This design was run with modified .lib files in place of the original ASAP7 PDK's. Gate delays, capacitances and power were changed (see the excerpt below), so these are not the results of the original ASAP7. The PDK's .lef, .gds and wire RC files are unchanged.

[src/rtl/decode_stage.sv]
// rtl/decode_stage.sv - MIPS-subset decode stage: register read, hazards, branch resolution
//
// Purpose:
//   Decodes the fetched instruction, reads rs/rt from the register file,
//   detects read-after-write hazards against EX/MEM/WB, resolves branches and
//   jumps (one delay slot, no squash) and registers operands/control for EX.
//
// Optional feature macro: DE_FORWARD_EN
//   defined   - operands bypassed EX > MEM > WB > register file; stall only on
//               a load-use dependency against EX.
//   undefined - no bypass; stall while any source matches any in-flight dest.
//
// Ports:
//   clk, reset                  clock, synchronous active-high reset
//   fe_pc, fe_inst              instruction being decoded
//   rf_raddr1/2, rf_rdata1/2    register file read port (rs / rt)
//   ex/mem/wb_dest, ex_is_load  in-flight destinations (0 = none)
//   ex/mem/wb_result            bypass values
//   stall                       freeze fetch and PC this cycle
//   br_taken, br_target         PC redirect
//   de_*                        registered decode results for execute

module decode_stage #(
    parameter logic [4:0] RA_REG = 5'd31
) (
    input  logic        clk,
    input  logic        reset,
    input  logic [31:0] fe_pc,
    input  logic [31:0] fe_inst,
    output logic [4:0]  rf_raddr1,
    output logic [4:0]  rf_raddr2,
    input  logic [31:0] rf_rdata1,
    input  logic [31:0] rf_rdata2,
    input  logic [4:0]  ex_dest,
    input  logic [4:0]  mem_dest,
    input  logic [4:0]  wb_dest,
    input  logic        ex_is_load,
    input  logic [31:0] ex_result,
    input  logic [31:0] mem_result,
    input  logic [31:0] wb_result,
    output logic        stall,
    output logic        br_taken,
    output logic [31:0] br_target,
    output logic        de_valid,
    output logic [31:0] de_pc,
    output logic [31:0] de_inst,
    output logic [3:0]  de_alu_op,
    output logic [31:0] de_vsrc1,
    output logic [31:0] de_vsrc2,
    output logic [31:0] de_store_data,
    output logic        de_mem_re,
    output logic        de_mem_we,
    output logic [4:0]  de_dest
);

    localparam logic [3:0] ALU_ADD  = 4'd0;
    localparam logic [3:0] ALU_SUB  = 4'd1;
    localparam logic [3:0] ALU_SLT  = 4'd2;
    localparam logic [3:0] ALU_SLTU = 4'd3;
    localparam logic [3:0] ALU_AND  = 4'd4;
    localparam logic [3:0] ALU_OR   = 4'd5;
    localparam logic [3:0] ALU_XOR  = 4'd6;
    localparam logic [3:0] ALU_NOR  = 4'd7;
    localparam logic [3:0] ALU_SLL  = 4'd8;
    localparam logic [3:0] ALU_SRL  = 4'd9;
    localparam logic [3:0] ALU_SRA  = 4'd10;
    localparam logic [3:0] ALU_LUI  = 4'd11;

    localparam logic [5:0] OP_SPECIAL = 6'h00;
    localparam logic [5:0] OP_J       = 6'h02;
    localparam logic [5:0] OP_JAL     = 6'h03;
    localparam logic [5:0] OP_BEQ     = 6'h04;
    localparam logic [5:0] OP_BNE     = 6'h05;
    localparam logic [5:0] OP_ADDIU   = 6'h09;
    localparam logic [5:0] OP_LUI     = 6'h0F;
    localparam logic [5:0] OP_LW      = 6'h23;
    localparam logic [5:0] OP_SW      = 6'h2B;

    localparam logic [5:0] FN_SLL  = 6'h00;
    localparam logic [5:0] FN_SRL  = 6'h02;
    localparam logic [5:0] FN_SRA  = 6'h03;
    localparam logic [5:0] FN_JR   = 6'h08;
    localparam logic [5:0] FN_ADDU = 6'h21;
    localparam logic [5:0] FN_SUBU = 6'h23;
    localparam logic [5:0] FN_AND  = 6'h24;
    localparam logic [5:0] FN_OR   = 6'h25;
    localparam logic [5:0] FN_XOR  = 6'h26;
    localparam logic [5:0] FN_NOR  = 6'h27;
    localparam logic [5:0] FN_SLT  = 6'h2A;
    localparam logic [5:0] FN_SLTU = 6'h2B;

    logic [5:0]  opcode;
    logic [5:0]  funct;
    logic [4:0]  rs;
    logic [4:0]  rt;
    logic [4:0]  rd;
    logic [4:0]  sa;
    logic [15:0] imm;
    logic [25:0] jidx;

    assign opcode = fe_inst[31:26];
    assign rs     = fe_inst[25:21];
    assign rt     = fe_inst[20:16];
    assign rd     = fe_inst[15:11];
    assign sa     = fe_inst[10:6];
    assign funct  = fe_inst[5:0];
    assign imm    = fe_inst[15:0];
    assign jidx   = fe_inst[25:0];

    assign rf_raddr1 = rs;
    assign rf_raddr2 = rt;

    logic [31:0] imm_sext;
    logic [31:0] pc_plus4;
    logic [31:0] pc_plus8;

    assign imm_sext = {{16{imm[15]}}, imm};
    assign pc_plus4 = fe_pc + 32'd4;
    assign pc_plus8 = fe_pc + 32'd8;

    // Instruction classification. The all-zero word is treated as a plain
    // no-op rather than SLL so that it never occupies the shifter encoding.
    logic       is_alu_r;
    logic       is_shift;
    logic       is_jr;
    logic       is_addiu;
    logic       is_lui;
    logic       is_lw;
    logic       is_sw;
    logic       is_beq;
    logic       is_bne;
    logic       is_j;
    logic       is_jal;
    logic [3:0] r_alu_op;

    always_comb begin
        is_alu_r = 1'b0;
        is_shift = 1'b0;
        is_jr    = 1'b0;
        is_addiu = 1'b0;
        is_lui   = 1'b0;
        is_lw    = 1'b0;
        is_sw    = 1'b0;
        is_beq   = 1'b0;
        is_bne   = 1'b0;
        is_j     = 1'b0;
        is_jal   = 1'b0;
        r_alu_op = ALU_ADD;
        if (fe_inst != 32'd0) begin
            case (opcode)
                OP_SPECIAL: begin
                    case (funct)
                        FN_ADDU: begin is_alu_r = 1'b1; r_alu_op = ALU_ADD;  end
                        FN_SUBU: begin is_alu_r = 1'b1; r_alu_op = ALU_SUB;  end
                        FN_SLT:  begin is_alu_r = 1'b1; r_alu_op = ALU_SLT;  end
                        FN_SLTU: begin is_alu_r = 1'b1; r_alu_op = ALU_SLTU; end
                        FN_AND:  begin is_alu_r = 1'b1; r_alu_op = ALU_AND;  end
                        FN_OR:   begin is_alu_r = 1'b1; r_alu_op = ALU_OR;   end
                        FN_XOR:  begin is_alu_r = 1'b1; r_alu_op = ALU_XOR;  end
                        FN_NOR:  begin is_alu_r = 1'b1; r_alu_op = ALU_NOR;  end
                        FN_SLL:  begin is_shift = 1'b1; r_alu_op = ALU_SLL;  end
                        FN_SRL:  begin is_shift = 1'b1; r_alu_op = ALU_SRL;  end
                        FN_SRA:  begin is_shift = 1'b1; r_alu_op = ALU_SRA;  end
                        FN_JR:   is_jr = 1'b1;
                        default: ;
                    endcase
                end
                OP_J:     is_j     = 1'b1;
                OP_JAL:   is_jal   = 1'b1;
                OP_BEQ:   is_beq   = 1'b1;
                OP_BNE:   is_bne   = 1'b1;
                OP_ADDIU: is_addiu = 1'b1;
                OP_LUI:   is_lui   = 1'b1;
                OP_LW:    is_lw    = 1'b1;
                OP_SW:    is_sw    = 1'b1;
                default:  ;
            endcase
        end
    end

    // Only registers the instruction actually reads can cause a hazard.
    logic use_rs;
    logic use_rt;

    assign use_rs = is_alu_r | is_jr | is_addiu | is_lw | is_sw | is_beq | is_bne;
    assign use_rt = is_alu_r | is_shift | is_sw | is_beq | is_bne;

    function automatic logic reg_match(input logic [4:0] src, input logic [4:0] dst);
        return (src != 5'd0) && (src == dst);
    endfunction

    logic [31:0] rs_val;
    logic [31:0] rt_val;

`ifdef DE_FORWARD_EN
    // Later assignments override earlier ones, giving EX > MEM > WB priority.
    always_comb begin
        rs_val = rf_rdata1;
        if (reg_match(rs, wb_dest))  rs_val = wb_result;
        if (reg_match(rs, mem_dest)) rs_val = mem_result;
        if (reg_match(rs, ex_dest))  rs_val = ex_result;
        rt_val = rf_rdata2;
        if (reg_match(rt, wb_dest))  rt_val = wb_result;
        if (reg_match(rt, mem_dest)) rt_val = mem_result;
        if (reg_match(rt, ex_dest))  rt_val = ex_result;
    end

    // A load in EX has no value yet; everything else can be bypassed.
    assign stall = ex_is_load & ((use_rs & reg_match(rs, ex_dest)) |
                                 (use_rt & reg_match(rt, ex_dest)));
`else
    assign rs_val = rf_rdata1;
    assign rt_val = rf_rdata2;

    assign stall = (use_rs & (reg_match(rs, ex_dest) | reg_match(rs, mem_dest) |
                              reg_match(rs, wb_dest))) |
                   (use_rt & (reg_match(rt, ex_dest) | reg_match(rt, mem_dest) |
                              reg_match(rt, wb_dest)));

    logic unused_fwd;
    assign unused_fwd = ^{ex_is_load, ex_result, mem_result, wb_result};
`endif

    logic br_cond;

    always_comb begin
        br_cond   = 1'b0;
        br_target = 32'd0;
        if (is_beq | is_bne) begin
            br_target = pc_plus4 + {imm_sext[29:0], 2'b00};
            br_cond   = is_beq ? (rs_val == rt_val) : (rs_val != rt_val);
        end else if (is_j | is_jal) begin
            br_target = {pc_plus4[31:28], jidx, 2'b00};
            br_cond   = 1'b1;
        end else if (is_jr) begin
            br_target = rs_val;
            br_cond   = 1'b1;
        end
    end

    // Operands may be stale while stalled; the branch is re-evaluated once
    // the hazard clears, so no redirect is issued in the meantime.
    assign br_taken = br_cond & ~stall;

    logic [3:0]  d_alu_op;
    logic [31:0] d_vsrc1;
    logic [31:0] d_vsrc2;
    logic [31:0] d_store;
    logic        d_re;
    logic        d_we;
    logic [4:0]  d_dest;

    always_comb begin
        d_alu_op = ALU_ADD;
        d_vsrc1  = 32'd0;
        d_vsrc2  = 32'd0;
        d_store  = 32'd0;
        d_re     = 1'b0;
        d_we     = 1'b0;
        d_dest   = 5'd0;
        if (is_alu_r) begin
            d_alu_op = r_alu_op;
            d_vsrc1  = rs_val;
            d_vsrc2  = rt_val;
            d_dest   = rd;
        end else if (is_shift) begin
            d_alu_op = r_alu_op;
            d_vsrc1  = {27'd0, sa};
            d_vsrc2  = rt_val;
            d_dest   = rd;
        end else if (is_addiu | is_lw | is_sw) begin
            d_vsrc1 = rs_val;
            d_vsrc2 = imm_sext;
            d_re    = is_lw;
            d_we    = is_sw;
            d_store = is_sw ? rt_val : 32'd0;
            d_dest  = is_sw ? 5'd0 : rt;
        end else if (is_lui) begin
            d_alu_op = ALU_LUI;
            d_vsrc2  = {16'd0, imm};
            d_dest   = rt;
        end else if (is_jal) begin
            // Link value is computed by the ALU as (pc+8) + 0.
            d_vsrc1 = pc_plus8;
            d_dest  = RA_REG;
        end
    end

    always_ff @(posedge clk) begin
        if (reset || stall) begin
            // Reset and stall bubble both leave an empty, all-zero slot.
            de_valid      <= 1'b0;
            de_pc         <= 32'd0;
            de_inst       <= 32'd0;
            de_alu_op     <= ALU_ADD;
            de_vsrc1      <= 32'd0;
            de_vsrc2      <= 32'd0;
            de_store_data <= 32'd0;
            de_mem_re     <= 1'b0;
            de_mem_we     <= 1'b0;
            de_dest       <= 5'd0;
        end else begin
            de_valid      <= 1'b1;
            de_pc         <= fe_pc;
            de_inst       <= fe_inst;
            de_alu_op     <= d_alu_op;
            de_vsrc1      <= d_vsrc1;
            de_vsrc2      <= d_vsrc2;
            de_store_data <= d_store;
            de_mem_re     <= d_re;
            de_mem_we     <= d_we;
            de_dest       <= d_dest;
        end
    end

endmodule

[config.mk]
export PLATFORM = asap7
export DESIGN_NAME = decode_stage
export DESIGN_NICKNAME = d
export VERILOG_FILES = /design/src/rtl/decode_stage.sv
export SDC_FILE = /design/constraint.sdc
export NUM_CORES = 1
export LEC_CHECK = 0
export BC_NLDM_LIB_FILES = /design/modified/asap7sc7p5t_AO_RVT_FF_nldm_211120.lib /design/modified/asap7sc7p5t_INVBUF_RVT_FF_nldm_220122.lib /design/modified/asap7sc7p5t_OA_RVT_FF_nldm_211120.lib /design/modified/asap7sc7p5t_SIMPLE_RVT_FF_nldm_211120.lib /design/modified/asap7sc7p5t_SEQ_RVT_FF_nldm_220123.lib
export BUFFER_PORTS_ARGS = -buffer_cell BUFx2_ASAP7_75t_R
export CORE_MARGIN = 1
export CORE_UTILIZATION = 50
export CORNER = BC
export DETAILED_ROUTE_END_ITERATION = 8
export GPL_ROUTABILITY_DRIVEN = 0
export PLACE_DENSITY = 0.79
export SYNTH_ARGS = -nofsm -noshare
export SYNTH_HDL_FRONTEND = slang
export SYNTH_SLANG_ARGS = --single-unit
export TNS_END_PERCENT = 100
[constraint.sdc]
# times in ps, capacitances in fF
create_clock -name clk -period 400 [get_ports clk]
set_clock_uncertainty 10 [all_clocks]
set_input_delay 40 -clock clk [delete_from_list [all_inputs] [get_ports clk]]
set_output_delay 40 -clock clk [all_outputs]
set_load 0.5 [all_outputs]
[asap7_excerpts/config.mk]
# From asap7/config.mk (excerpt)
# A value set with ?= is a default, which the design's own settings replace.
export DONT_USE_CELLS          = *x1p*_ASAP7* *xp*_ASAP7*
export DONT_USE_CELLS          += SDF* ICG*
export IO_PLACER_H             ?= M4
export IO_PLACER_V             ?= M5
export MIN_ROUTING_LAYER       ?= M2
export MIN_CLK_ROUTING_LAYER   ?= M4
export MAX_ROUTING_LAYER       ?= M7
[asap7_excerpts/tech.lef]
# From asap7/lef/asap7_tech_1x_201209.lef (excerpt)
LAYER M1
  TYPE ROUTING ;
  DIRECTION VERTICAL ;
  PITCH 0.036 ;
  WIDTH 0.018 ;
END M1
LAYER M2
  TYPE ROUTING ;
  DIRECTION HORIZONTAL ;
  WIDTH 0.018 ;
  PITCH 0.045 0.036 ;
END M2
LAYER M3
  TYPE ROUTING ;
  DIRECTION VERTICAL ;
  PITCH 0.036 ;
  WIDTH 0.018 ;
END M3
LAYER M4
  TYPE ROUTING ;
  DIRECTION HORIZONTAL ;
  PITCH 0.048 ;
  WIDTH 0.024 ;
END M4
LAYER M5
  TYPE ROUTING ;
  DIRECTION VERTICAL ;
  PITCH 0.048 ;
  WIDTH 0.024 ;
END M5
LAYER M6
  TYPE ROUTING ;
  DIRECTION HORIZONTAL ;
  PITCH 0.064 ;
  WIDTH 0.032 ;
END M6
LAYER M7
  TYPE ROUTING ;
  DIRECTION VERTICAL ;
  PITCH 0.064 ;
  WIDTH 0.032 ;
  TYPE ROUTING ;
  DIRECTION VERTICAL ;
END M7
# From asap7/lef/asap7sc7p5t_28_R_1x_220121a.lef (excerpt)
SITE asap7sc7p5t
  CLASS CORE ;
  SIZE 0.054 BY 0.270 ;
END asap7sc7p5t
[asap7_excerpts/setRC.tcl]
# From asap7/setRC.tcl (excerpt)
# kohm/um and fF/um, for estimates until the routed wires are extracted.
set_layer_rc -layer M2 -resistance 4.62311E-02 -capacitance 1.84542E-01
set_layer_rc -layer M3 -resistance 3.63251E-02 -capacitance 1.53955E-01
set_layer_rc -layer M4 -resistance 2.03083E-02 -capacitance 1.89434E-01
set_layer_rc -layer M5 -resistance 1.93005E-02 -capacitance 1.71593E-01
set_layer_rc -layer M6 -resistance 1.18619E-02 -capacitance 1.76146E-01
set_layer_rc -layer M7 -resistance 1.25311E-02 -capacitance 1.47030E-01
set_wire_rc -signal -resistance 3.23151E-02 -capacitance 1.73323E-01
set_wire_rc -clock -resistance 5.13971E-02 -capacitance 1.44549E-01
[asap7_excerpts/modified/cells.lib]
/* modified .lib: these are not the original PDK's values */
/* Excerpt of the modified library that the flow read. It holds, for a selection of cell families,
   the type with the most total area after synthesis (run 1). Some cells of the worst setup path
   after synthesis (run 1) are included. Some of that path's arcs have their delay table, with only
   the index points near the path's slews and loads. Where several tables fit an arc's edges, the
   slowest sets its delay; tables that set no delay on this path are left out. The other tables are
   samples, cut to their first index points. Units and nominal conditions, the same in each file,
   are given once. Other cells, attributes and tables are omitted. */
/* /design/modified/asap7sc7p5t_AO_RVT_FF_nldm_211120.lib (modified) */
library (asap7sc7p5t_AO_RVT_FF_nldm_211120) {
  delay_model : table_lookup;
  capacitive_load_unit (1,ff);
  leakage_power_unit : "1pW";
  time_unit : "1ps";
  voltage_unit : "1V";
  input_threshold_pct_fall : 50;
  input_threshold_pct_rise : 50;
  nom_voltage : 0.77;
  output_threshold_pct_fall : 50;
  output_threshold_pct_rise : 50;
  slew_lower_threshold_pct_fall : 10;
  slew_lower_threshold_pct_rise : 10;
  slew_upper_threshold_pct_fall : 90;
  slew_upper_threshold_pct_rise : 90;
  lu_table_template (delay_template_7x7_x1) {
    variable_1 : input_net_transition;
    variable_2 : total_output_net_capacitance;
  }
  cell (AO21x1_ASAP7_75t_R) {
    area : 0.08748;
    leakage_power () {
      value : 99.2383;
    }
    pin (Y) {
      direction : output;
      function : "(A1 * A2) + (B)";
      max_capacitance : 46.08;
    }
    pin (A1) {
      direction : input;
      capacitance : 0.886611;
      rise_capacitance : 0.886611;
      fall_capacitance : 0.874584;
    }
    pin (A2) {
      direction : input;
      capacitance : 0.906867;
      rise_capacitance : 0.906867;
      fall_capacitance : 0.906621;
    }
    pin (B) {
      direction : input;
      capacitance : 0.907282;
      rise_capacitance : 0.89635;
      fall_capacitance : 0.907282;
    }
  }
  cell (AO31x2_ASAP7_75t_R) {
    area : 0.23328;
    pin (Y) {
      direction : output;
      function : "(A1 * A2 * A3) + (B)";
      max_capacitance : 92.16;
      timing () {
        related_pin : "A2";
        timing_sense : positive_unate;
        timing_type : combinational;
        cell_rise (delay_template_7x7_x1) {
          index_1 ("5, 10, 20");
          index_2 ("1.44, 2.88");
          values ( \
            "10.2501, 11.9098", \
            "10.8913, 12.5507", \
            "12.1278, 13.81" \
          );
        }
      }
    }
    pin (A1) {
      direction : input;
      capacitance : 1.76835;
      rise_capacitance : 1.74494;
      fall_capacitance : 1.76835;
    }
    pin (A2) {
      direction : input;
      capacitance : 1.65547;
      rise_capacitance : 1.65547;
      fall_capacitance : 1.65312;
    }
    pin (A3) {
      direction : input;
      capacitance : 1.64107;
      rise_capacitance : 1.64107;
      fall_capacitance : 1.63882;
    }
    pin (B) {
      direction : input;
      capacitance : 1.42424;
      rise_capacitance : 1.42424;
      fall_capacitance : 1.42326;
    }
  }
}
/* /design/modified/asap7sc7p5t_INVBUF_RVT_FF_nldm_220122.lib (modified) */
library (asap7sc7p5t_INVBUF_RVT_FF_nldm_211120) {
  lu_table_template (delay_template_7x7_x1) {
    variable_1 : input_net_transition;
    variable_2 : total_output_net_capacitance;
  }
  cell (BUFx2_ASAP7_75t_R) {
    area : 0.0729;
    leakage_power () {
      value : 110.463;
    }
    pin (Y) {
      direction : output;
      function : "A";
      max_capacitance : 92.16;
      timing () {
        related_pin : "A";
        timing_sense : positive_unate;
        timing_type : combinational;
        cell_rise (delay_template_7x7_x1) {
          index_1 ("5, 10");
          index_2 ("5.76, 11.52");
          values ( \
            "19.0544, 26.7368", \
            "20.5776, 28.2587" \
          );
        }
      }
    }
    pin (A) {
      direction : input;
      capacitance : 0.82517;
      rise_capacitance : 0.82517;
      fall_capacitance : 0.82469;
    }
  }
  cell (INVx1_ASAP7_75t_R) {
    area : 0.04374;
    leakage_power () {
      value : 49.9028;
    }
    pin (Y) {
      direction : output;
      function : "!A";
      max_capacitance : 46.08;
      timing () {
        related_pin : "A";
        timing_sense : negative_unate;
        timing_type : combinational;
        cell_rise (delay_template_7x7_x1) {
          index_1 ("40, 80");
          index_2 ("0.72, 1.44, 2.88");
          values ( \
            "8.9186, 11.8474, 16.5093", \
            "11.9873, 16.0085, 22.223" \
          );
        }
      }
    }
    pin (A) {
      direction : input;
      capacitance : 0.779436;
      rise_capacitance : 0.779393;
      fall_capacitance : 0.779436;
    }
  }
}
/* /design/modified/asap7sc7p5t_OA_RVT_FF_nldm_211120.lib (modified) */
library (asap7sc7p5t_OA_RVT_FF_nldm_211120) {
  lu_table_template (delay_template_7x7_x1) {
    variable_1 : input_net_transition;
    variable_2 : total_output_net_capacitance;
  }
  cell (OA21x2_ASAP7_75t_R) {
    area : 0.10206;
    leakage_power () {
      value : 125.497;
    }
    pin (Y) {
      direction : output;
      function : "(A1 * B) + (A2 * B)";
      max_capacitance : 92.16;
      timing () {
        related_pin : "A1";
        timing_sense : positive_unate;
        timing_type : combinational;
        cell_rise (delay_template_7x7_x1) {
          index_1 ("5, 10");
          index_2 ("1.44, 2.88");
          values ( \
            "11.0461, 12.8333", \
            "12.0782, 13.8659" \
          );
        }
      }
    }
    pin (A1) {
      direction : input;
      capacitance : 0.655458;
      rise_capacitance : 0.646727;
      fall_capacitance : 0.655458;
    }
    pin (A2) {
      direction : input;
      capacitance : 0.687399;
      rise_capacitance : 0.687399;
      fall_capacitance : 0.687326;
    }
    pin (B) {
      direction : input;
      capacitance : 0.6745;
      rise_capacitance : 0.6745;
      fall_capacitance : 0.667007;
    }
  }
}
/* /design/modified/asap7sc7p5t_SIMPLE_RVT_FF_nldm_211120.lib (modified) */
library (asap7sc7p5t_SIMPLE_RVT_FF_nldm_250407) {
  lu_table_template (delay_template_7x7) {
    variable_1 : input_net_transition;
    variable_2 : total_output_net_capacitance;
  }
  power_lut_template (power_template_7x7) {
    variable_1 : input_transition_time;
    variable_2 : total_output_net_capacitance;
  }
  cell (AND2x2_ASAP7_75t_R) {
    area : 0.08748;
    cell_leakage_power : 109.667;
    leakage_power () {
      value : 109.667;
    }
    pin (Y) {
      direction : output;
      function : "(A * B)";
      max_capacitance : 92.16;
      timing () {
        related_pin : "A";
        timing_sense : positive_unate;
        timing_type : combinational;
        cell_rise (delay_template_7x7) {
          index_1 ("5, 10");
          index_2 ("1.44, 2.88");
          values ( \
            "13.3404, 15.6247", \
            "14.2309, 16.513" \
          );
        }
      }
      internal_power () {
        related_pin : "B";
        rise_power (power_template_7x7) {
          index_1 ("5, 10");
          index_2 ("1.44, 2.88");
          values ( \
            "0.398457, 0.411763", \
            "0.392432, 0.404063" \
          );
        }
      }
    }
    pin (A) {
      direction : input;
      capacitance : 0.678632;
      rise_capacitance : 0.678632;
      fall_capacitance : 0.665083;
    }
    pin (B) {
      direction : input;
      capacitance : 0.692413;
      rise_capacitance : 0.691367;
      fall_capacitance : 0.692413;
    }
  }
  cell (FAx1_ASAP7_75t_R) {
    area : 0.20412;
    pin (CON) {
      direction : output;
      function : "(!A * !B) + (!A * !CI) + (!B * !CI)";
      max_capacitance : 46.08;
      timing () {
        related_pin : "CI";
        timing_sense : negative_unate;
        timing_type : combinational;
        when : "(A * !B)";
        cell_fall (delay_template_7x7) {
          index_1 ("80, 160");
          index_2 ("1.44, 2.88");
          values ( \
            "25.1728, 33.0648", \
            "31.7029, 41.9722" \
          );
        }
      }
    }
    pin (SN) {
      direction : output;
      function : "(A * B * !CI) + (A * !B * CI) + (!A * B * CI) + (!A * !B * !CI)";
      max_capacitance : 46.08;
    }
    pin (A) {
      direction : input;
      capacitance : 3.06492;
      rise_capacitance : 3.06492;
      fall_capacitance : 3.0621;
    }
    pin (B) {
      direction : input;
      capacitance : 3.36297;
      rise_capacitance : 3.35807;
      fall_capacitance : 3.36297;
    }
    pin (CI) {
      direction : input;
      capacitance : 2.47694;
      rise_capacitance : 2.47356;
      fall_capacitance : 2.47694;
    }
  }
  cell (MAJx2_ASAP7_75t_R) {
    area : 0.13122;
    cell_leakage_power : 140.326;
    leakage_power () {
      value : 140.326;
    }
    pin (Y) {
      direction : output;
      function : "(A * B) + (A * C) + (B * C)";
      max_capacitance : 92.16;
    }
    pin (A) {
      direction : input;
      capacitance : 0.990133;
      rise_capacitance : 0.990133;
      fall_capacitance : 0.989675;
    }
    pin (B) {
      direction : input;
      capacitance : 1.87605;
      rise_capacitance : 1.85947;
      fall_capacitance : 1.87605;
    }
    pin (C) {
      direction : input;
      capacitance : 1.61559;
      rise_capacitance : 1.61177;
      fall_capacitance : 1.61559;
    }
  }
  cell (NAND2x1_ASAP7_75t_R) {
    area : 0.08748;
    cell_leakage_power : 84.7064;
    leakage_power () {
      value : 84.7064;
    }
    pin (Y) {
      direction : output;
      function : "(!A) + (!B)";
      max_capacitance : 46.08;
      timing () {
        related_pin : "A";
        timing_sense : negative_unate;
        timing_type : combinational;
        cell_rise (delay_template_7x7) {
          index_1 ("5, 10, 20");
          index_2 ("0.72, 1.44");
          values ( \
            "7.52229, 9.46448", \
            "9.11216, 11.066", \
            "11.9255, 14.2502" \
          );
        }
      }
    }
    pin (A) {
      direction : input;
      capacitance : 1.14372;
      rise_capacitance : 1.14372;
      fall_capacitance : 1.10803;
    }
    pin (B) {
      direction : input;
      capacitance : 1.14538;
      rise_capacitance : 1.14368;
      fall_capacitance : 1.14538;
    }
  }
  cell (NOR2x1_ASAP7_75t_R) {
    area : 0.08748;
    cell_leakage_power : 77.5252;
    leakage_power () {
      value : 77.5252;
    }
    pin (Y) {
      direction : output;
      function : "(!A * !B)";
      max_capacitance : 46.08;
      timing () {
        related_pin : "A";
        timing_sense : negative_unate;
        timing_type : combinational;
        cell_rise (delay_template_7x7) {
          index_1 ("5, 10");
          index_2 ("0.72, 1.44");
          values ( \
            "4.53052, 5.7919", \
            "5.3443, 6.64594" \
          );
        }
      }
    }
    pin (A) {
      direction : input;
      capacitance : 1.29643;
      rise_capacitance : 1.25277;
      fall_capacitance : 1.29643;
    }
    pin (B) {
      direction : input;
      capacitance : 1.31399;
      rise_capacitance : 1.31399;
      fall_capacitance : 1.31165;
    }
  }
  cell (OR3x1_ASAP7_75t_R) {
    area : 0.08748;
    cell_leakage_power : 109.938;
    leakage_power () {
      value : 109.938;
    }
    pin (Y) {
      direction : output;
      function : "(A) + (B) + (C)";
      max_capacitance : 46.08;
      timing () {
        related_pin : "A";
        timing_sense : positive_unate;
        timing_type : combinational;
        cell_rise (delay_template_7x7) {
          index_1 ("5, 10");
          index_2 ("0.72, 1.44, 2.88");
          values ( \
            "8.08828, 9.77354, 12.9323", \
            "9.22768, 10.9151, 14.0799" \
          );
        }
      }
    }
    pin (A) {
      direction : input;
      capacitance : 0.764823;
      rise_capacitance : 0.764823;
      fall_capacitance : 0.763386;
    }
    pin (B) {
      direction : input;
      capacitance : 0.717429;
      rise_capacitance : 0.703708;
      fall_capacitance : 0.717429;
    }
    pin (C) {
      direction : input;
      capacitance : 0.756134;
      rise_capacitance : 0.740801;
      fall_capacitance : 0.756134;
    }
  }
  cell (XNOR2x2_ASAP7_75t_R) {
    area : 0.16038;
    cell_leakage_power : 158.996;
    leakage_power () {
      value : 158.996;
    }
    pin (Y) {
      direction : output;
      function : "(A * B) + (!A * !B)";
      max_capacitance : 92.16;
      internal_power () {
        related_pin : "B";
        rise_power (power_template_7x7) {
          index_1 ("5, 10, 20");
          index_2 ("1.44, 2.88, 5.76");
          values ( \
            "1.35814, 1.37957, 1.39776", \
            "1.34516, 1.36531, 1.38461", \
            "1.3373, 1.35785, 1.37733" \
          );
        }
      }
    }
    pin (A) {
      direction : input;
      capacitance : 1.56925;
      rise_capacitance : 1.55995;
      fall_capacitance : 1.56925;
    }
    pin (B) {
      direction : input;
      capacitance : 1.47079;
      rise_capacitance : 1.47079;
      fall_capacitance : 1.33141;
    }
  }
  cell (XOR2x2_ASAP7_75t_R) {
    area : 0.16038;
    pin (Y) {
      direction : output;
      function : "(A * !B) + (!A * B)";
      max_capacitance : 92.16;
      timing () {
        related_pin : "B";
        timing_sense : non_unate;
        timing_type : combinational;
        cell_rise (delay_template_7x7) {
          index_1 ("5, 10, 20");
          index_2 ("1.44, 2.88");
          values ( \
            "23.5187, 26.1108", \
            "25.1382, 27.7376", \
            "28.0688, 30.6659" \
          );
        }
      }
    }
    pin (A) {
      direction : input;
      capacitance : 1.44395;
      rise_capacitance : 1.33214;
      fall_capacitance : 1.44395;
    }
    pin (B) {
      direction : input;
      capacitance : 1.56852;
      rise_capacitance : 1.56852;
      fall_capacitance : 1.55904;
    }
  }
}
/* /design/modified/asap7sc7p5t_SEQ_RVT_FF_nldm_220123.lib (modified) */
library (asap7sc7p5t_SEQ_RVT_FF_nldm_220123) {
  lu_table_template (delay_template_7x7) {
    variable_1 : input_net_transition;
    variable_2 : total_output_net_capacitance;
  }
  power_lut_template (passive_power_template_7x1) {
    variable_1 : input_transition_time;
  }
  cell (DFFHQNx1_ASAP7_75t_R) {
    area : 0.2916;
    leakage_power () {
      value : 150.698;
    }
    pin (QN) {
      direction : output;
      function : "IQN";
      max_capacitance : 46.08;
      timing () {
        related_pin : "CLK";
        timing_sense : non_unate;
        timing_type : rising_edge;
        cell_rise (delay_template_7x7) {
          index_1 ("5, 10");
          index_2 ("0.72, 1.44, 2.88");
          values ( \
            "33.4174, 36.7153, 42.1076", \
            "34.9745, 38.2331, 43.6315" \
          );
        }
      }
    }
    pin (CLK) {
      direction : input;
      capacitance : 0.715154;
      rise_capacitance : 0.708905;
      fall_capacitance : 0.715154;
      internal_power () {
        when : "(!D * !QN)";
        fall_power (passive_power_template_7x1) {
          index_1 ("5, 10");
          values ( \
            "0.773734, 0.767489" \
          );
        }
      }
    }
    pin (D) {
      direction : input;
      capacitance : 0.851249;
      rise_capacitance : 0.851249;
      fall_capacitance : 0.848381;
    }
    ff (IQN,IQNN) {
      clocked_on : "CLK";
      next_state : "!D";
    }
  }
}
(results with the modified .lib)
# --- Use of the excerpt's cells after synthesis (run 1) ---
synth_cell_usage:
  columns: ["cell_type", "n", "total_area_um2"]
  rows:
  - ["DFFHQNx1", 172, 50.155]
  - ["AND2x2", 171, 14.959]
  - ["XNOR2x2", 89, 14.274]
  - ["XOR2x2", 64, 10.264]
  - ["INVx1", 218, 9.535]
  - ["AO21x1", 90, 7.873]
  - ["BUFx2", 76, 5.540]
  - ["NAND2x1", 32, 2.799]
  - ["OA21x2", 20, 2.041]
  - ["OR3x1", 18, 1.575]
  - ["AO31x2", 4, 0.933]
  - ["MAJx2", 7, 0.919]
  - ["NOR2x1", 8, 0.700]
  - ["FAx1", 2, 0.408]
  - ["types not in the excerpt (32)", 340, 38.783]
  - ["all cells", 1311, 160.759]

# --- Worst setup path after synthesis (run 1), arc by arc ---
# No wires, ideal clock.
synth_path_start:
  path_kind: "input-to-output"
  input_arrival_ps: 40.0
synth_path_arcs:
  columns: ["cell_type", "pins", "edge_in_out", "input_slew_ps", "output_load_fF", "arc_delay_ps"]
  rows:
  - ["BUFx2", "A -> Y", "rise -> rise", 0.0, 9.77, 22.9]
  - ["XNOR2x2", "A -> Y", "rise -> fall", 31.4, 3.36, 33.0]
  - ["FAx1", "B -> CON", "fall -> rise", 13.5, 7.58, 45.0]
  - ["FAx1", "CI -> CON", "rise -> fall", 86.3, 2.35, 30.8]
  - ["INVx1", "A -> Y", "fall -> rise", 40.6, 1.38, 11.7]
  - ["AO221x1", "A1 -> Y", "rise -> rise", 14.1, 3.48, 20.2]
  - ["AOI211x1", "A1 -> Y", "rise -> fall", 16.5, 1.39, 10.5]
  - ["AOI211x1", "B -> Y", "fall -> rise", 15.0, 1.58, 9.7]
  - ["AO21x1", "A1 -> Y", "rise -> rise", 14.1, 4.23, 15.4]
  - ["AO21x1", "A1 -> Y", "rise -> rise", 18.1, 4.11, 15.6]
  - ["AO31x2", "A2 -> Y", "rise -> rise", 17.7, 2.20, 12.7]
  - ["AO22x1", "B1 -> Y", "rise -> rise", 7.8, 3.60, 15.8]
  - ["XOR2x2", "B -> Y", "rise -> rise", 16.6, 0.82, 25.9]
  - ["AO221x1", "B1 -> Y", "rise -> rise", 7.2, 0.50, 10.9]
synth_capture:
  t_arrival_ps: 320.2
  t_required_ps: 350.0
  path_slack_ps: 29.8

(results with the modified .lib)
==> results of run 1 <==
## final timing paths
| kind | start | endpoint | depth (start not counted) |
|---|---|---|---|
| max | fe_pc[20] | br_target[27] | 14 |
| min | fe_inst[7] | de_vsrc2[7]$_SDFF_PP0_ | 4 |
## area by class of cell
type | count | area [um2] | area share, %
timing repair buffer | 752 | 55.89 | 25.51
tap | 132 | 3.849 | 1.757
clock buffer | 17 | 3.368 | 1.538
clock inverter | 15 | 1.997 | 0.9119
multi-input combinational | 833 | 94.26 | 43.03
inverter | 218 | 9.535 | 4.353
sequential | 172 | 50.16 | 22.90
## cell usage in the layout (no fill, tap or decap), types with 16 or more instances in the layout
cell / count
AND2x2: 171
AND3x1: 81
AND4x1: 35
AND5x1: 25
AO21x1: 90
AO221x1: 20
AO22x1: 42
AO32x1: 28
BUFx10: 16
BUFx2: 695
BUFx3: 53
DFFHQNx1: 172
INVx1: 219
NAND2x1: 32
OA21x2: 20
OR3x1: 18
XNOR2x2: 89
XOR2x2: 64
## registers in the layout, summed over array words and instances (netlist names)
signal and cells:
de_inst 32, de_mem_we 1, de_vsrc2 32, de_pc 32
de_alu_op 4, de_dest 5, de_vsrc1 32, de_mem_re 1
de_valid 1, de_store_data 32
## metrics by stage
step	power, mW	instances	hold WS [ps]
3_5_place_dp	1.155	1768	44.28
2_1_floorplan	1.023	1311	29.03
6_report	1.833	2139	1.908
4_1_cts	1.821	2129	0.01158
5_1_grt	1.865	2139	0.5584
3_3_place_gp	1.151	1768	44.54
## worst max-delay path: cells and delay by family
family / cells / cell delay (ps)
simple gates: 4 / 118
buf+inv: 3 / 44
compound gates: 4 / 54
xor+xnor: 3 / 86
## kinds of logic after synthesis
family          Yosys count  synth area share, %
compound gates          249                17.77
simple gates            420                24.55
buf+inv                 306                10.18
flops                   172                31.20
fa+ha+maj                 9               0.8253
xor+xnor                155                15.48
## power by group through the flow
stage | logic, mW | registers, mW | clock network (mW)
after floorplan | 0.293 | 0.730 | 0
after global placement | 0.421 | 0.731 | 0
after detailed placement | 0.424 | 0.731 | 0
after CTS | 0.496 | 0.708 | 0.618
after global routing | 0.519 | 0.708 | 0.639
final | 0.505 | 0.707 | 0.620
## metal layers
| metal | global-route usage, % | wire length, um |
|---|---|---|
| M7 | 0 | 0 |
| M6 | 0 | 0 |
| M5 | 5.428 | 288 |
| M4 | 5.410 | 848 |
| M3 | 34.50 | 2672 |
| M2 | 33.40 | 1637 |
## what timing repair did
action                     CTS  global route
setup buffers                0             3
setup endpoints to repair    0             2
hold buffers               329             7
gates resized for setup      0             2
hold endpoints to repair   167             8
==> metrics, run 1 <==
IO Port Bufs=360; Root Driver=BUFx4; Yosys top cell area share=31.20%; Synth Cell Area=160.8 um2; switching share of power=33.62%; CTS Buffer Depth=2; area delta synth->final=36.26%; Final Slew Violations=0; clk sink count=172; clock slew at reported path FFs=17 ps; ratio of cells with drive above 1 in the final layout=58.74%; count leader, synth=INVx1; TritonCTS clock tree=done; all-layer global routing usage=16.23%; Avg Synthesized Cell Area=0.1226 um2; syn nets=1555; actual slew at the worst max-slew pin=206.3 ps; Synth Register Bits=172; HP Class=in -> reg; status=finished, final reports clean; initial core utilization=50.47%; Final period util=99.23%; main area contributors after synthesis=DFFHQNx1, AND2x2, XNOR2x2; Netlist cell types=46; core area=318.5 um2; DP HPWL=3.783 mm; setup TNS=0 ps; CTS Buf Count=17; Die H=19.93 um; first-pass GRT wire length=7.795 mm; Crit Path Class=in -> out; maximum clock rate=2519 MHz; CP most frequent cell=BUFx2; sequential fraction of the synthesis area=31.20%; max_cap viols=0; Vias=15400; Switching Power=0.6163 mW; Startpoint Class=primary input; Die Wd=19.93 um; WP data required=350 ps; DRC viols=0; DIE AREA=397.2 um2; CP max stage delay=33 ps; largest net degree at the start of global routing=56; slowest CP cell=AND4x1; Async SR Flop Fraction=0%; RSZ-0062 raised after global routing=false; DR iter-0 viols=417; Layout fillers=1477; Inserted Diodes=0; Avg WL per Cell=2.546 um; Rows=66; nets=2238; DRT Wirelength=5.446 mm; H-tree depth=4; Post-synth top cells=INVx1, DFFHQNx1, AND2x2; crit-path cells=BUFx2 -> BUFx2 -> AND4x1 -> AND3x1 -> AND3x1 -> XNOR2x2 -> XNOR2x2 -> AND4x1 -> AO21x1 -> AO31x2 -> AO22x1 -> XOR2x2 -> AO221x1 -> BUFx2; Leak=176.3 nW; Flop pwr share=38.6%; maximum vdd drop=0.004070 V; vias in the first global route=14264; Final Setup Violations=0; Clock power frac=33.8%; slew margin rel.=35.52%; PD cells=8368 mW/mm2; final design utilization=68.77%; Worst setup EP type=output port; fin crit period=396.9 ps; Post-Synthesis Cells=1311; Placed Area=188.9 um2; internal power=1.217 mW; final setup margin=3.077 ps; Synth area leader=DFFHQNx1; Detailed Routing Iterations Pass 1=4; final hold violation count=0; routed vias/inst=7.200; CP Max Fanout=7; finished layout cell area=219.1 um2; Comb pwr share=27.6%; Routed Antenna Nets=0; dpl ws=3.778 ps; yosys warns=1; GR Overflow Total=0; worst endpoint data arrival time=347 ps; IO Pins=458; dominant synthesized flop cell=DFFHQNx1
(Power assumes the default switching activity.)
==> inputs of run 2 (changes only) <==
- CORE_UTILIZATION: 50 -> 52
- PLACE_DENSITY: 0.79 -> 0.82
(results with the modified .lib)
==> metrics, run 2 (same netlist as run 1, synthesis figures left out) <==
Root Driver=BUFx4; Leak=176.3 nW; DRC viols=0; clk sink count=172; actual slew at the worst max-slew pin=207.1 ps; nets=2223; setup TNS=0 ps; Final Setup Violations=0; Clock power frac=34.8%; Vias=15552; Rows=64; Crit Path Class=in -> out; PD cells=8493 mW/mm2; routed vias/inst=7.336; CTS Buffer Depth=2; status=finished, final reports clean; maximum clock rate=2529 MHz; Die H=19.58 um; WP data required=350 ps; largest net degree at the start of global routing=66; DP HPWL=3.737 mm; GR Overflow Total=0; Switching Power=0.6370 mW; Routed Antenna Nets=0; DIE AREA=383.5 um2; H-tree depth=4; DRT Wirelength=5.447 mm; most frequent cells in the layout=BUFx2, INVx1, DFFHQNx1, AND2x2, AO21x1; initial core utilization=53.01%; HP Class=in -> reg; Comb pwr share=27.1%; Worst setup EP type=output port; Final Slew Violations=0; IO Port Bufs=360; area delta synth->final=35.95%; most common library cell in the layout ignoring fill and taps=BUFx2; Final period util=98.84%; first-pass GRT wire length=7.942 mm; worst endpoint data arrival time=345 ps; fin crit period=395.3 ps; final hold violation count=0; clock slew at reported path FFs=21 ps; Inserted Diodes=0; Avg WL per Cell=2.569 um; CTS Buf Count=17; TritonCTS clock tree=done; Flop pwr share=38.1%; ratio of cells with drive above 1 in the final layout=58.48%; switching share of power=34.32%; max_cap viols=0; Detailed Routing Iterations Pass 1=4; total power=1.856 mW; Startpoint Class=primary input; IO Pins=458; internal power=1.219 mW; Die Wd=19.58 um; all-layer global routing usage=16.73%; maximum vdd drop=0.005267 V; core area=303.3 um2; RSZ-0062 raised after global routing=false; slew margin rel.=35.28%; vias in the first global route=14184; DR iter-0 viols=387; CP Max Fanout=7
-- run 2: changes by cell type in the layout (fill, tap and decap cells not counted), moves of 2 or more --
cell          delta
CKINVDCx6p67     +2
INVx4            -5
BUFx3            -6
INVx6            +3
BUFx2           -10
CKINVDCx10       +2
CKINVDCx5p33     -3
-- run 2: repair_timing --
item	in CTS	in global routing
resized for setup	0	2
hold endpoints to repair	167	3
setup buffers	0	3
setup endpoints to repair	0	3
hold buffers	322	3
-- run 2: power by group through the flow --
stage	Sequential (mW)	Clock, mW	Combinational [mW]
3_3_place_gp	0.731	0	0.420
4_1_cts	0.708	0.638	0.494
5_1_grt	0.707	0.660	0.517
3_5_place_dp	0.731	0	0.424
6_report	0.707	0.645	0.504
2_1_floorplan	0.730	0	0.293
-- run 2: final cells by class --
class,count,area (um2)
clock buffer,17,3.368
clock inverter,15,2.420
fill,1247,84.71
inverter,218,9.535
multi-input combinational,833,94.27
sequential,172,50.16
tap,128,3.732
timing repair buffer,737,55.07
-- run 2: final timing paths --
kind	startpoint	endpoint	slack (ps)	cells past startpoint
max	fe_pc[19]	br_target[29]	5	16
min	fe_inst[11]	de_inst[11]$_SDFF_PP0_	2	4
-- run 2: per-stage QoR --
step / hold slack (ps) / setup WS (ps) / instance area, um2 / std cells / util, %
after floorplan: 29.03 / 29.81 / 160.8 / 1311 / -
final: 1.714 / 4.658 / 218.6 / 2120 / 72.07
after detailed placement: 44.70 / 5.472 / 188.8 / 1760 / 62.25
after global routing: 0.4911 / 0.7065 / 218.6 / 2120 / 72.07
after global placement: 44.50 / 5.911 / 188.8 / 1760 / 62.25
after CTS: 0.3456 / 4.490 / 218.0 / 2114 / 71.90
-- run 2: layer usage --
layer	routed length (um)	vias up	GRT usage (%)
M7	2	-	0.07320
M6	10	2	0.09857
M5	284	4	5.528
M4	881	293	6.603
M3	2656	1527	34.99
M2	1611	8009	34.25
M1	-	5717	-
-- run 2: worst max-delay path, stage by stage --
cell and delay, ps:
BUFx2 11, BUFx2 14, BUFx2 13, BUFx3 18, AND4x1 25, AND3x1 26, AND3x1 26, XNOR2x2 30
XNOR2x2 23, AND4x1 23, AND2x2 14, AO21x1 13, XNOR2x2 25, AO32x1 16, AO21x2 12, BUFx2 12
==> inputs of run 3 (changes only) <==
- CORE_UTILIZATION: 52 -> 53
- CTS_BUF_LIST: default -> BUFx2_ASAP7_75t_R BUFx4_ASAP7_75t_R BUFx8_ASAP7_75t_R
- PLACE_DENSITY: 0.82 -> 0.83
(results with the modified .lib)
==> metrics, run 3 (same netlist as run 1, synthesis figures left out) <==
Switching Power=0.6046 mW; Flop pwr share=40.1%; HP Class=in -> reg; worst endpoint data arrival time=346 ps; DR iter-0 viols=434; M4 wire len=833 um; ratio of cells with drive above 1 in the final layout=57.66%; clock slew at reported path FFs=18 ps; most frequent cells in the layout=BUFx2, INVx1, DFFHQNx1, AND2x2, AO21x1; DP HPWL=3.720 mm; PD cells=8216 mW/mm2; RSZ-0062 raised after global routing=false; final setup margin=3.722 ps; internal power=1.156 mW; CP delay by family, top=buffers and inverters; Startpoint Class=primary input; status=finished, final reports clean; dpl ws=-6.784 ps; Crit Path Class=in -> out; crit-path cells=BUFx2 -> BUFx2 -> INVx1 -> FAx1 -> BUFx3 -> AND2x2 -> AO21x1 -> AO31x2 -> OA211x2 -> AND3x1 -> OA211x2 -> OR4x1 -> AO31x2 -> AO221x1 -> AND3x1 -> OR3x1 -> BUFx2; fin crit period=396.3 ps; core area=300.5 um2; Avg WL per Cell=2.580 um; routed vias/inst=7.479; CP Max Fanout=11; WL M3=2.559 mm; Die Wd=19.42 um; actual slew at the worst max-slew pin=204.5 ps; WL M2=1.608 mm; area delta synth->final=33.31%; DRC viols=0; Placed Area=188.2 um2; DRT Wirelength=5.364 mm; Final Slew Violations=0; CTS Buf Count=17; Placed Cells=1757; Final Non-Filler Cells=2079; Vias=15549; final design utilization=71.33%; Inserted Diodes=0; H-tree depth=4; Worst setup EP type=output port; Die H=19.42 um; Layout fillers=1308; slowest CP cell=OR4x1; most common library cell in the layout ignoring fill and taps=BUFx2; Leak=171.6 nW; Rows=64; vias in the first global route=14379; final hold violation count=0; total number of cells along the worst setup path=17; Routed Antenna Nets=0; nets=2182; Comb pwr share=28.2%; Root Driver=BUFx4; IO Pins=458; GR Overflow Total=0; initial core utilization=53.50%; Final Setup Violations=0; first-pass GRT wire length=7.821 mm; WP buf/inv=5; max_cap viols=0; CP max stage delay=29 ps; DIE AREA=377.0 um2; switching share of power=34.34%; slew margin rel.=36.11%; clk sink count=172; maximum clock rate=2523 MHz; CP most frequent cell=BUFx2; CTS Buffer Depth=2; IO Port Bufs=360; critical path endpoint=br_target[28]; TritonCTS clock tree=done; total power=1.761 mW; maximum vdd drop=0.003552 V; Final period util=99.07%; Detailed Routing Iterations Pass 1=4; all-layer global routing usage=16.54%; finished layout cell area=214.3 um2; Clock power frac=31.7%; highest routed layer=M6; worst setup path startpoint=fe_inst[1]; WP data required=350 ps; largest net degree at the start of global routing=59
-- run 3: cell count changes in the layout (fill, tap and decap cells not counted), moves of 2 or more --
cell	change
BUFx10	-16
INVx4	+2
CKINVDCx10	-2
INVx6	-2
INVx2	+2
BUFx2	-39
BUFx8	+16
-- run 3: timing repair --
action	in CTS	in global routing
hold endpoints to repair	165	14
setup buffers	1	3
endpoints found under the setup margin	2	2
gates resized for setup	0	3
hold buffers	273	13
pin swaps	1	2
-- run 3: how the worst min path moves through the flow --
stage / from / endpoint / slack (ps) / depth (start not counted)
after detailed placement: rf_rdata2[30] / de_vsrc2[30]$_SDFF_PP0_ / 45 / 2
final: rf_rdata2[12] / de_store_data[12]$_SDFF_PP0_ / 3 / 4
after CTS: rf_rdata2[23] / de_store_data[23]$_SDFF_PP0_ / 0.09 / 4
after global placement: rf_rdata2[30] / de_vsrc2[30]$_SDFF_PP0_ / 44 / 2
after floorplan: rf_rdata2[0] / de_vsrc2[0]$_SDFF_PP0_ / 29 / 1
after global routing: rf_rdata2[9] / de_vsrc2[9]$_SDFF_PP0_ / 0.4 / 4
-- run 3: cell type report --
cell class	instances	area [um2]	share of cell area, %
clock buffers	17	2.901	1.354
clock inverters	15	1.997	0.9320
inverters	218	9.535	4.449
multi-input cells	833	94.29	44.00
flip-flops and latches	172	50.16	23.40
well taps	128	3.732	1.742
repair buffers	696	51.70	24.12
-- run 3: power groups by stage --
stage               Combinational (mW)  Sequential, mW  Clock [mW]
floorplan                        0.293           0.730           0
global placement                 0.418           0.731           0
detailed placement               0.421           0.731           0
CTS                              0.484           0.707       0.555
global route                     0.508           0.706       0.573
finish                           0.496           0.706       0.559
-- run 3: worst min-delay path, stage by stage --
cell	delay, ps
BUFx2	11
BUFx2	16
BUFx2	16
AND3x1	11
-- run 3: per-stage QoR --
stage | TNS, ps | hold slack [ps]
2_1_floorplan | 0 | 29.03
3_3_place_gp | -4.150 | 44.38
3_5_place_dp | -8.257 | 44.54
4_1_cts | 0 | 0.09098
5_1_grt | 0 | 0.4308
6_report | 0 | 2.592
-- run 3: per-layer routing --
layer	vias up	global-route usage (%)
M4	338	5.922
M1	5634	-
M5	4	6.871
M3	1594	33.94
M6	0	0
M7	-	0
M2	7979	33.87
